<file path="src/rtl/dino_pkg.sv">
// Shared state encoding and default tuning values for the dino game controller.
package dino_pkg;

  typedef enum logic [1:0] {
    IDLE = 2'd0,
    RUN  = 2'd1,
    AIR  = 2'd2,
    DEAD = 2'd3
  } state_e;

  localparam int JUMP_V0_DEF      = 4;
  localparam int GRAVITY_DEF      = 1;
  localparam int Y_W_DEF          = 7;
  localparam int SCORE_DIV_DEF    = 6;
  localparam int DEAD_HOLDOFF_DEF = 30;

endpackage

</file>
<file path="src/rtl/dino_game_ctrl_if.sv">
// Frame-rate game bus between the controller and the renderer/input logic.
interface dino_game_ctrl_if #(
  parameter int Y_W = dino_pkg::Y_W_DEF
);
  logic           frame_tick;
  logic           jump_btn;
  logic           collision;
  logic           halt;
  logic [Y_W-1:0] dino_y;
  logic           jumping;
  logic           game_over;
  logic [15:0]    score;

  modport master (output frame_tick, jump_btn, collision,
                  input  halt, dino_y, jumping, game_over, score);
  modport slave  (input  frame_tick, jump_btn, collision,
                  output halt, dino_y, jumping, game_over, score);
endinterface

</file>
<file path="src/rtl/dino_jump_phys.sv">
// Pure combinational jump physics: one frame of height/velocity update.
module dino_jump_phys
  import dino_pkg::*;
#(
  parameter int Y_W     = Y_W_DEF,
  parameter int GRAVITY = GRAVITY_DEF
) (
  input  logic [Y_W-1:0]        y_i,
  input  logic signed [Y_W:0]   vel_i,
  output logic [Y_W-1:0]        y_o,
  output logic signed [Y_W:0]   vel_o,
  output logic                  land_o
);
  localparam logic signed [Y_W:0]   G     = (Y_W+1)'(GRAVITY);
  localparam logic signed [Y_W+1:0] Y_MAX = (Y_W+2)'(2**Y_W - 1);

  // Sum is two bits wider than y so neither the climb nor the descent can wrap.
  logic signed [Y_W+1:0] sum;

  // Landing when the new height would be at or below ground; clamp at the ceiling.
  always_comb begin
    sum    = $signed({2'b00, y_i}) + $signed({vel_i[Y_W], vel_i});
    land_o = sum[Y_W+1] || (sum == '0);
    if (land_o)           y_o = '0;
    else if (sum > Y_MAX) y_o = '1;
    else                  y_o = sum[Y_W-1:0];
    vel_o  = vel_i - G;
  end
endmodule

</file>
<file path="src/rtl/dino_game_ctrl.sv">
// Dino game controller: run/jump/dead FSM, frame-paced scoring and death holdoff.
module dino_game_ctrl
  import dino_pkg::*;
#(
  parameter int JUMP_V0      = JUMP_V0_DEF,
  parameter int GRAVITY      = GRAVITY_DEF,
  parameter int Y_W          = Y_W_DEF,
  parameter int SCORE_DIV    = SCORE_DIV_DEF,
  parameter int DEAD_HOLDOFF = DEAD_HOLDOFF_DEF
) (
  input  logic             clk,
  input  logic             sys_rst_n,
  dino_game_ctrl_if.slave  bus
);
  localparam int DIV_W = (SCORE_DIV > 1) ? $clog2(SCORE_DIV) : 1;
  localparam int HO_W  = (DEAD_HOLDOFF > 0) ? $clog2(DEAD_HOLDOFF + 1) : 1;
  localparam logic [DIV_W-1:0]  DIV_LAST = DIV_W'(SCORE_DIV - 1);
  localparam logic [HO_W-1:0]   HO_LOAD  = HO_W'(DEAD_HOLDOFF);
  localparam logic signed [Y_W:0] V0     = (Y_W+1)'(JUMP_V0);

  state_e              state_q, state_d;
  logic [Y_W-1:0]      y_q, y_d;
  logic signed [Y_W:0] vel_q, vel_d;
  logic [15:0]         score_q, score_d;
  logic [DIV_W-1:0]    div_q, div_d;
  logic [HO_W-1:0]     ho_q, ho_d;
  logic                pend_q, pend_d, btn_q, pend;

  logic [Y_W-1:0]      phys_y;
  logic signed [Y_W:0] phys_vel;
  logic                phys_land;

  dino_jump_phys #(.Y_W(Y_W), .GRAVITY(GRAVITY)) u_phys (
    .y_i   (y_q),
    .vel_i (vel_q),
    .y_o   (phys_y),
    .vel_o (phys_vel),
    .land_o(phys_land)
  );

  // Next state: everything advances only on frame_tick; the pending press is
  // captured every cycle and always consumed by the tick, acted on or not.
  always_comb begin
    state_d = state_q;
    y_d     = y_q;
    vel_d   = vel_q;
    score_d = score_q;
    div_d   = div_q;
    ho_d    = ho_q;
    pend    = pend_q | (bus.jump_btn & ~btn_q);
    pend_d  = pend;
    if (bus.frame_tick) begin
      pend_d = 1'b0;
      if (state_q == RUN || state_q == AIR) begin
        if (div_q == DIV_LAST) begin
          div_d = '0;
          if (score_q != 16'hFFFF) score_d = score_q + 16'd1;
        end else begin
          div_d = div_q + DIV_W'(1);
        end
      end
      case (state_q)
        IDLE: if (pend) begin
          state_d = RUN;
          score_d = '0;
          div_d   = '0;
        end
        RUN: if (bus.collision) begin
          state_d = DEAD;
          ho_d    = HO_LOAD;
        end else if (pend) begin
          state_d = AIR;
          vel_d   = V0;
        end
        AIR: if (bus.collision) begin
          state_d = DEAD;
          ho_d    = HO_LOAD;
        end else if (phys_land) begin
          state_d = RUN;
          y_d     = '0;
        end else begin
          y_d     = phys_y;
          vel_d   = phys_vel;
        end
        DEAD: if (ho_q != '0) begin
          ho_d    = ho_q - HO_W'(1);
        end else if (pend) begin
          state_d = RUN;
          score_d = '0;
          y_d     = '0;
          div_d   = '0;
        end
        default: state_d = IDLE;
      endcase
    end
  end

  // State and datapath registers.
  always_ff @(posedge clk or negedge sys_rst_n) begin
    if (!sys_rst_n) begin
      state_q <= IDLE;
      y_q     <= '0;
      vel_q   <= '0;
      score_q <= '0;
      div_q   <= '0;
      ho_q    <= '0;
      pend_q  <= 1'b0;
      btn_q   <= 1'b0;
    end else begin
      state_q <= state_d;
      y_q     <= y_d;
      vel_q   <= vel_d;
      score_q <= score_d;
      div_q   <= div_d;
      ho_q    <= ho_d;
      pend_q  <= pend_d;
      btn_q   <= bus.jump_btn;
    end
  end

  // Outputs decode only from registers.
  assign bus.halt      = (state_q == IDLE) || (state_q == DEAD);
  assign bus.jumping   = (state_q == AIR);
  assign bus.game_over = (state_q == DEAD);
  assign bus.dino_y    = y_q;
  assign bus.score     = score_q;
endmodule

</file>
<file path="src/flat_wrapper.sv">
// flat-port wrapper written by rule: the top's interface ports become plain ports
module dino_game_ctrl_flat import dino_pkg::*;
#(
  parameter int JUMP_V0      = JUMP_V0_DEF,
  parameter int GRAVITY      = GRAVITY_DEF,
  parameter int Y_W          = Y_W_DEF,
  parameter int SCORE_DIV    = SCORE_DIV_DEF,
  parameter int DEAD_HOLDOFF = DEAD_HOLDOFF_DEF
)
  (clk, sys_rst_n, bus_frame_tick, bus_jump_btn, bus_collision, bus_halt, bus_dino_y, bus_jumping, bus_game_over, bus_score);
  dino_game_ctrl_if #(.Y_W(Y_W)) bus_i ();
  input  logic clk;
  input  logic sys_rst_n;
  input wire logic [$bits(bus_i.frame_tick)-1:0] bus_frame_tick;
  input wire logic [$bits(bus_i.jump_btn)-1:0] bus_jump_btn;
  input wire logic [$bits(bus_i.collision)-1:0] bus_collision;
  output wire logic [$bits(bus_i.halt)-1:0] bus_halt;
  output wire logic [$bits(bus_i.dino_y)-1:0] bus_dino_y;
  output wire logic [$bits(bus_i.jumping)-1:0] bus_jumping;
  output wire logic [$bits(bus_i.game_over)-1:0] bus_game_over;
  output wire logic [$bits(bus_i.score)-1:0] bus_score;
  assign bus_i.frame_tick = bus_frame_tick;
  assign bus_i.jump_btn = bus_jump_btn;
  assign bus_i.collision = bus_collision;
  assign bus_halt = bus_i.halt;
  assign bus_dino_y = bus_i.dino_y;
  assign bus_jumping = bus_i.jumping;
  assign bus_game_over = bus_i.game_over;
  assign bus_score = bus_i.score;
  dino_game_ctrl #(.JUMP_V0(JUMP_V0), .GRAVITY(GRAVITY), .Y_W(Y_W), .SCORE_DIV(SCORE_DIV), .DEAD_HOLDOFF(DEAD_HOLDOFF)) u_core (.clk(clk), .sys_rst_n(sys_rst_n), .bus(bus_i));
endmodule
</file>
<file path="config.mk">
export PLATFORM = ihp-sg13g2
export DESIGN_NAME = dino_game_ctrl_flat
export DESIGN_NICKNAME = d
export VERILOG_FILES = /design/src/rtl/dino_pkg.sv /design/src/rtl/dino_game_ctrl_if.sv /design/src/rtl/dino_jump_phys.sv /design/src/rtl/dino_game_ctrl.sv /design/src/flat_wrapper.sv
export SDC_FILE = /design/constraint.sdc
export NUM_CORES = 1
export LEC_CHECK = 0
export BUFFER_PORTS_ARGS = -buffer_cell sg13g2_buf_2
export CAP_MARGIN = 10
export CORE_MARGIN = 17
export CORE_UTILIZATION = 54
export DETAILED_ROUTE_END_ITERATION = 16
export PLACE_DENSITY = 0.78
export SLEW_MARGIN = 20
export SYNTH_ARGS = -nofsm -noshare
export SYNTH_HDL_FRONTEND = slang
export SYNTH_SLANG_ARGS = --single-unit
</file>
<file path="constraint.sdc">
create_clock -name clk -period 1.8 [get_ports clk]
set_clock_uncertainty 0.2 [all_clocks]
set_input_delay 0.36 -clock clk [delete_from_list [all_inputs] [get_ports clk]]
set_output_delay 0.36 -clock clk [all_outputs]
set_load 0.05 [all_outputs]
</file>
==> results.sh, run 1 <==
export IMPL_status="finished with violations"
export IMPL_violations="setup timing"
export IMPL_route_metal3_wl_um=4640
export IMPL_worst_slack_ns=-0.0851
export IMPL_clock_latency_ns=0.23
export IMPL_syn2layout_area_growth_pct=20.0
export IMPL_yosys_register_bits=43
export IMPL_dpl_hpwl_um=8030
export IMPL_die_area_sq_mm=0.0173
export IMPL_die_x_um=132
export IMPL_hp_class="in2reg"
export IMPL_synth_distinct_cells=32
export IMPL_r2r_start="u_core.bus.dino_y[1]"
export IMPL_path_class="reg2reg"
export IMPL_setup_viol=15
export IMPL_root_buffer="buf_4"
export IMPL_place_congestion=0.472
export IMPL_postCtsHoldBufs=0
export IMPL_htreeDepth=3
export IMPL_end_kind="flip-flop"
export IMPL_period_minus_slack_ns=1.89
export IMPL_placed_cell_area_sq_mm=0.00578
export IMPL_syn_nets=368
export IMPL_antenna_found_initial=0
export IMPL_drt_metal2_wl_um=5430
export IMPL_finalCritPeriodShare=1.05
export IMPL_final_area_sq_mm=0.00617
export IMPL_ios=31
export IMPL_gr_total_overflow=0
export IMPL_grt_pass1_vias=2897
export IMPL_drt_iter0_markers=238
export IMPL_tns_ns=-0.780
export IMPL_rows=25
export IMPL_critPathSlowestCell="dfrbpq_2"
export IMPL_synth_top_flop_cell="dfrbpq_1"
export IMPL_grtUsageTotal=0.0838
export IMPL_rrSetupSlack_ns=-0.09
export IMPL_numCtsBuffers=9
export IMPL_crit_path_start="u_core.bus.dino_y[1]"
export IMPL_metal4_length_um=440
export IMPL_slew_headroom=0.904
export IMPL_drv_fanout=0
export IMPL_post_synth_cell_area_avg_sq_um=14.2
export IMPL_via_count=2950
export IMPL_start_kind="flip-flop"
export IMPL_port_buffers=30
export IMPL_whs_ns=0.0324
export IMPL_hold_violations=0
export IMPL_ys_seq_area_frac=0.410
export IMPL_irDropWorstVdd_uv=8460
export IMPL_ys_warn_count=1
export IMPL_start_util=0.561
export IMPL_fmax_mhz=530
export IMPL_clockBufferDepth=2
export IMPL_netlist_instances=363
export IMPL_crit_required_ns=1.67
export IMPL_power_density_mw_per_mm2=740
export IMPL_final_cell_mix="buf_1, o21ai_1, buf_2"
export IMPL_fp_coreArea_sq_mm=0.00916
export IMPL_drt_first_pass_iters=4
export IMPL_final_common_cell="buf_1"
export IMPL_arrival_ns=1.76
export IMPL_mappedNetlistArea_sq_mm=0.00514
export IMPL_worstReg2RegEnd="u_core.bus.dino_y[1]"
export IMPL_chipHeight_um=132
export IMPL_critPathMaxStageDelay_ns=0.20
export IMPL_n_antenna_cell=0
export IMPL_p_leak_nw=217
export IMPL_drive_gt1_frac=0.159
export IMPL_wl_per_cell_um=21.7
export IMPL_clock_sinks=43
export IMPL_drc_errors=0
export IMPL_grt_max_degree=9
export IMPL_drt_total_wl_um=10500
export IMPL_cp_cell_sequence="a22oi_1 > o21ai_1 > buf_2 > a21oi_2 > a221oi_1 > nand3_1 > buf_1 > a21oi_2 > buf_1 > o21ai_1 > a221oi_1"
export IMPL_endpoint="u_core.bus.dino_y[1]"
export IMPL_nets=485
export IMPL_ff2ff_path_depth=11
export IMPL_cts_tree="done"
export IMPL_clkTransAtPathRegs_ns=0.04
export IMPL_grt_pass1_wl_um=16900
export IMPL_viasPerCell=6.08
export IMPL_taps=0
export IMPL_final_antenna_net_count=0
export IMPL_final_util=0.674
export IMPL_critPathMaxFanout=5
export IMPL_worst_pin_slew_ns=0.240
export IMPL_slew_viol_final=0
export IMPL_rsz0062_at_grt="yes"
export IMPL_cap_viol_max_count=0
[worst max-delay path: cells and delay by family, from the launching register on]
kind / cells / cell delay [ns]
flops: 1 / 0.20
compound gates: 7 / 0.80
simple gates: 1 / 0.17
buf+inv: 3 / 0.34
[per-stage QoR]
stage | instances | setup slack, ns | power [W]
2_1_floorplan | 363 | -0.107 | 0.00336
3_5_place_dp | 449 | -0.0531 | 0.00395
3_3_place_gp | 449 | 0.0166 | 0.00390
5_1_grt | 485 | -0.233 | 0.00485
6_report | 485 | -0.0851 | 0.00457
4_1_cts | 472 | -0.0137 | 0.00444
[worst min path at each step]
stage,startpoint,to,slack [ns],cells after the start
floorplan,u_core.ho_q[3],u_core.ho_q[3],0.07,2
global placement,u_core.bus.score[10],u_core.bus.score[10],0.09,2
detailed placement,u_core.bus.score[10],u_core.bus.score[10],0.09,2
CTS,bus_jump_btn,u_core.btn_q,0.02,1
global route,bus_jump_btn,u_core.btn_q,0.005,1
finish,bus_jump_btn,u_core.btn_q,0.03,1
[power by group]
group          total [W]  internal (W)  switching (W)
registers        0.00195       0.00174       0.000208
logic            0.00219      0.000862        0.00133
clock network   0.000434      0.000205       0.000229
[per-layer routing]
metal	global-route usage	up-vias	share of wire
Metal2	0.209	1307	0.52
Metal4	0.00109	0	0.042
Metal1	-	1554	-
Metal3	0.134	89	0.44
Metal5	0	-	0
[flip-flops by register name, indices dropped and copies added, names as in the netlist]
signal,cells
u_core.btn_q,1
u_core.bus.dino_y,7
u_core.bus.score,16
u_core.div_q,3
u_core.ho_q,5
u_core.pend_q,1
u_core.state_q,2
u_core.vel_q,8
[layout make-up]
type,instances,area [sq um]
repair buffers,121,989
fillers,472,2990
flip-flops and latches,43,2130
inverters,27,147
clock buffers,11,145
multi-input cells,278,2740
clock inverters,5,27.2
[cells by family after synthesis]
family,count (synthesis),share of synthesized area
simple gates,147,0.253
compound gates,119,0.239
flops,43,0.410
xor+xnor,10,0.0282
mux,2,0.00706
buf+inv,42,0.0638
[what timing repair did]
action	4_1_cts	5_1_grt
endpoints found under the setup margin	15	21
pin swaps	11	15
setup buffers	8	14
gates resized for setup	5	9
[synth_stat cells (4+ instances only)]
cell,instances,area share
o21ai_1,44,0.078
dfrbpq_1,43,0.41
nand2_1,38,0.054
a21oi_1,37,0.065
inv_1,27,0.029
nor2_1,26,0.037
and2_1,20,0.035
a221oi_1,15,0.042
nand3_1,12,0.021
a22oi_1,11,0.023
a21o_1,10,0.025
buf_1,10,0.014
nand2b_1,8,0.014
nand4_1,8,0.017
nor2b_1,6,0.011
nor3_1,6,0.011
xnor2_1,6,0.017
or2_1,5,0.0088
and3_1,4,0.0099
buf_8,4,0.018
xor2_1,4,0.011
No activity file was read; power rests on OpenSTA's default activity.
==> run 2: changes to the inputs <==
--- a/config.mk
+++ b/config.mk
@@ -7,7 +7,6 @@
 export LEC_CHECK = 0
 export BUFFER_PORTS_ARGS = -buffer_cell sg13g2_buf_2
 export CAP_MARGIN = 10
-export CORE_MARGIN = 17
 export CORE_UTILIZATION = 54
 export DETAILED_ROUTE_END_ITERATION = 16
 export PLACE_DENSITY = 0.78
==> constraint.sdc (replaced) <==
create_clock -name clk -period 1.8 [get_ports clk]
set_clock_uncertainty 0.2 [all_clocks]
set_input_delay 0.36 -clock clk [delete_from_list [all_inputs] [get_ports clk]]
set_output_delay 0.36 -clock clk [all_outputs]
set_load 0.005 [all_outputs]
==> results.sh, run 2 (synthesis gave the netlist of run 1 again) <==
export IMPL_status="finished with violations"
export IMPL_violations="setup timing"
export IMPL_hold_violations=0
export IMPL_rows=25
export IMPL_antenna_found_initial=0
export IMPL_slew_headroom=0.900
export IMPL_ff2ff_path_depth=9
export IMPL_clockBufferDepth=2
export IMPL_crit_top_cell="a221oi_1"
export IMPL_finalCritPeriodShare=1.06
export IMPL_nets=496
export IMPL_drive_gt1_frac=0.153
export IMPL_grt_pass1_vias=2908
export IMPL_start_kind="flip-flop"
export IMPL_htreeDepth=3
export IMPL_slew_viol_final=0
export IMPL_endpoint="u_core.vel_q[0]"
export IMPL_final_cell_mix="buf_1, o21ai_1, buf_2"
export IMPL_place_congestion=0.476
export IMPL_syn2layout_area_growth_pct=21.6
export IMPL_start_util=0.561
export IMPL_grt_max_degree=9
export IMPL_die_area_sq_mm=0.0176
export IMPL_final_common_cell="buf_1"
export IMPL_wl_per_cell_um=22.4
export IMPL_clock_sinks=43
export IMPL_p_leak_nw=216
export IMPL_whs_ns=0.0332
export IMPL_worst_slack_ns=-0.114
export IMPL_crit_path_start="u_core.vel_q[1]"
export IMPL_n_antenna_cell=0
export IMPL_dpl_hpwl_um=8220
export IMPL_power_density_mw_per_mm2=687
export IMPL_drv_fanout=0
export IMPL_worst_pin_slew_ns=0.250
export IMPL_die_x_um=133
export IMPL_fp_coreArea_sq_mm=0.00916
export IMPL_root_buffer="buf_4"
export IMPL_arrival_ns=1.82
export IMPL_viasPerCell=6.25
export IMPL_cap_viol_max_count=0
export IMPL_total_power_w=0.00430
export IMPL_gr_total_overflow=0
export IMPL_critPathMaxStageDelay_ns=0.22
export IMPL_cp_cell_sequence="or2_2 > a221oi_1 > a21oi_1 > a221oi_1 > a221oi_1 > a221oi_1 > buf_2 > nor2b_2 > a21o_1"
export IMPL_ios=31
export IMPL_taps=0
export IMPL_clock_latency_ns=0.23
export IMPL_placed_cell_area_sq_mm=0.00583
export IMPL_cts_tree="done"
export IMPL_clkTransAtPathRegs_ns=0.04
export IMPL_via_count=3098
export IMPL_period_minus_slack_ns=1.91
export IMPL_rsz0062_at_grt="yes"
export IMPL_dp_cells=452
export IMPL_path_class="reg2reg"
export IMPL_fmax_mhz=522
export IMPL_grtUsageTotal=0.0871
export IMPL_end_kind="flip-flop"
export IMPL_stdcell_count=496
export IMPL_hp_class="in2reg"
export IMPL_drt_total_wl_um=11100
export IMPL_final_antenna_net_count=0
export IMPL_drc_errors=0
export IMPL_final_util=0.683
export IMPL_chipHeight_um=133
export IMPL_postCtsHoldBufs=0
export IMPL_critPathSlowestCell="a221oi_1"
export IMPL_drt_iter0_markers=266
export IMPL_worstReg2RegEnd="u_core.vel_q[0]"
export IMPL_final_area_sq_mm=0.00626
export IMPL_irDropWorstVdd_uv=5920
export IMPL_largest_register_ffs=16
export IMPL_port_buffers=30
export IMPL_critPathMaxFanout=7
export IMPL_grt_pass1_wl_um=17700
export IMPL_drt_first_pass_iters=4
export IMPL_setup_viol=17
export IMPL_numCtsBuffers=9
export IMPL_crit_required_ns=1.71
export IMPL_r2r_start="u_core.vel_q[1]"
export IMPL_rrSetupSlack_ns=-0.11
## run 2: changes by cell type in the layout (fill, tap and decap cells not counted), sizes merged
cell / delta
buf: +11
## run 2: worst max-delay path: cells and delay by family (launching register included)
family                 cells  cell delay [ns]
AOI/OAI and AO/OA          6             0.96
buffers and inverters      1             0.16
DFF                        1             0.20
and+or+nand+nor            2             0.27
## run 2: where the power goes
part / total [W] / switching (W) / internal, W
Combinational: 0.00191 / 0.00103 / 0.000878
Clock: 0.000439 / 0.000234 / 0.000205
Sequential: 0.00195 / 0.000216 / 0.00173
Total: 0.00430 / 0.00148 / 0.00281
## run 2: cell type report
class	instances	area, sq um
clock buffer	11	145
clock inverter	5	27.2
fill	456	2910
inverter	27	147
multi-input combinational	278	2740
sequential	43	2120
timing repair buffer	132	1080
## run 2: per-stage QoR
stage	setup slack, ns	TNS (ns)
after floorplan	-0.0531	-0.275
after global placement	-0.00209	-0.00209
after detailed placement	-0.0881	-0.607
after CTS	-0.0627	-0.316
after global routing	-0.251	-3.34
final	-0.114	-1.26
## run 2: repair_timing
item                                    4_1_cts  5_1_grt
endpoints found under the setup margin       11       29
gates resized for setup                       6       12
pin swaps                                    15       24
setup buffers                                11       19
## run 2: worst min path at each step
| stage | startpoint | end | slack, ns | depth (start not counted) |
|---|---|---|---|---|
| final | bus_jump_btn | u_core.btn_q | 0.03 | 1 |
| after global routing | bus_jump_btn | u_core.btn_q | 0.0004 | 1 |
| after CTS | bus_jump_btn | u_core.btn_q | 0.02 | 1 |
| after detailed placement | u_core.bus.score[8] | u_core.bus.score[8] | 0.09 | 2 |
| after global placement | u_core.bus.score[10] | u_core.bus.score[10] | 0.09 | 2 |
| after floorplan | u_core.ho_q[3] | u_core.ho_q[3] | 0.07 | 2 |
## run 2: routing by layer
| layer | wire [um] | global-route usage | up-vias |
|---|---|---|---|
| Metal5 | 0 | 0 | - |
| Metal4 | 647 | 0.000804 | 0 |
| Metal3 | 4810 | 0.129 | 124 |
| Metal2 | 5680 | 0.231 | 1398 |
| Metal1 | - | - | 1576 |
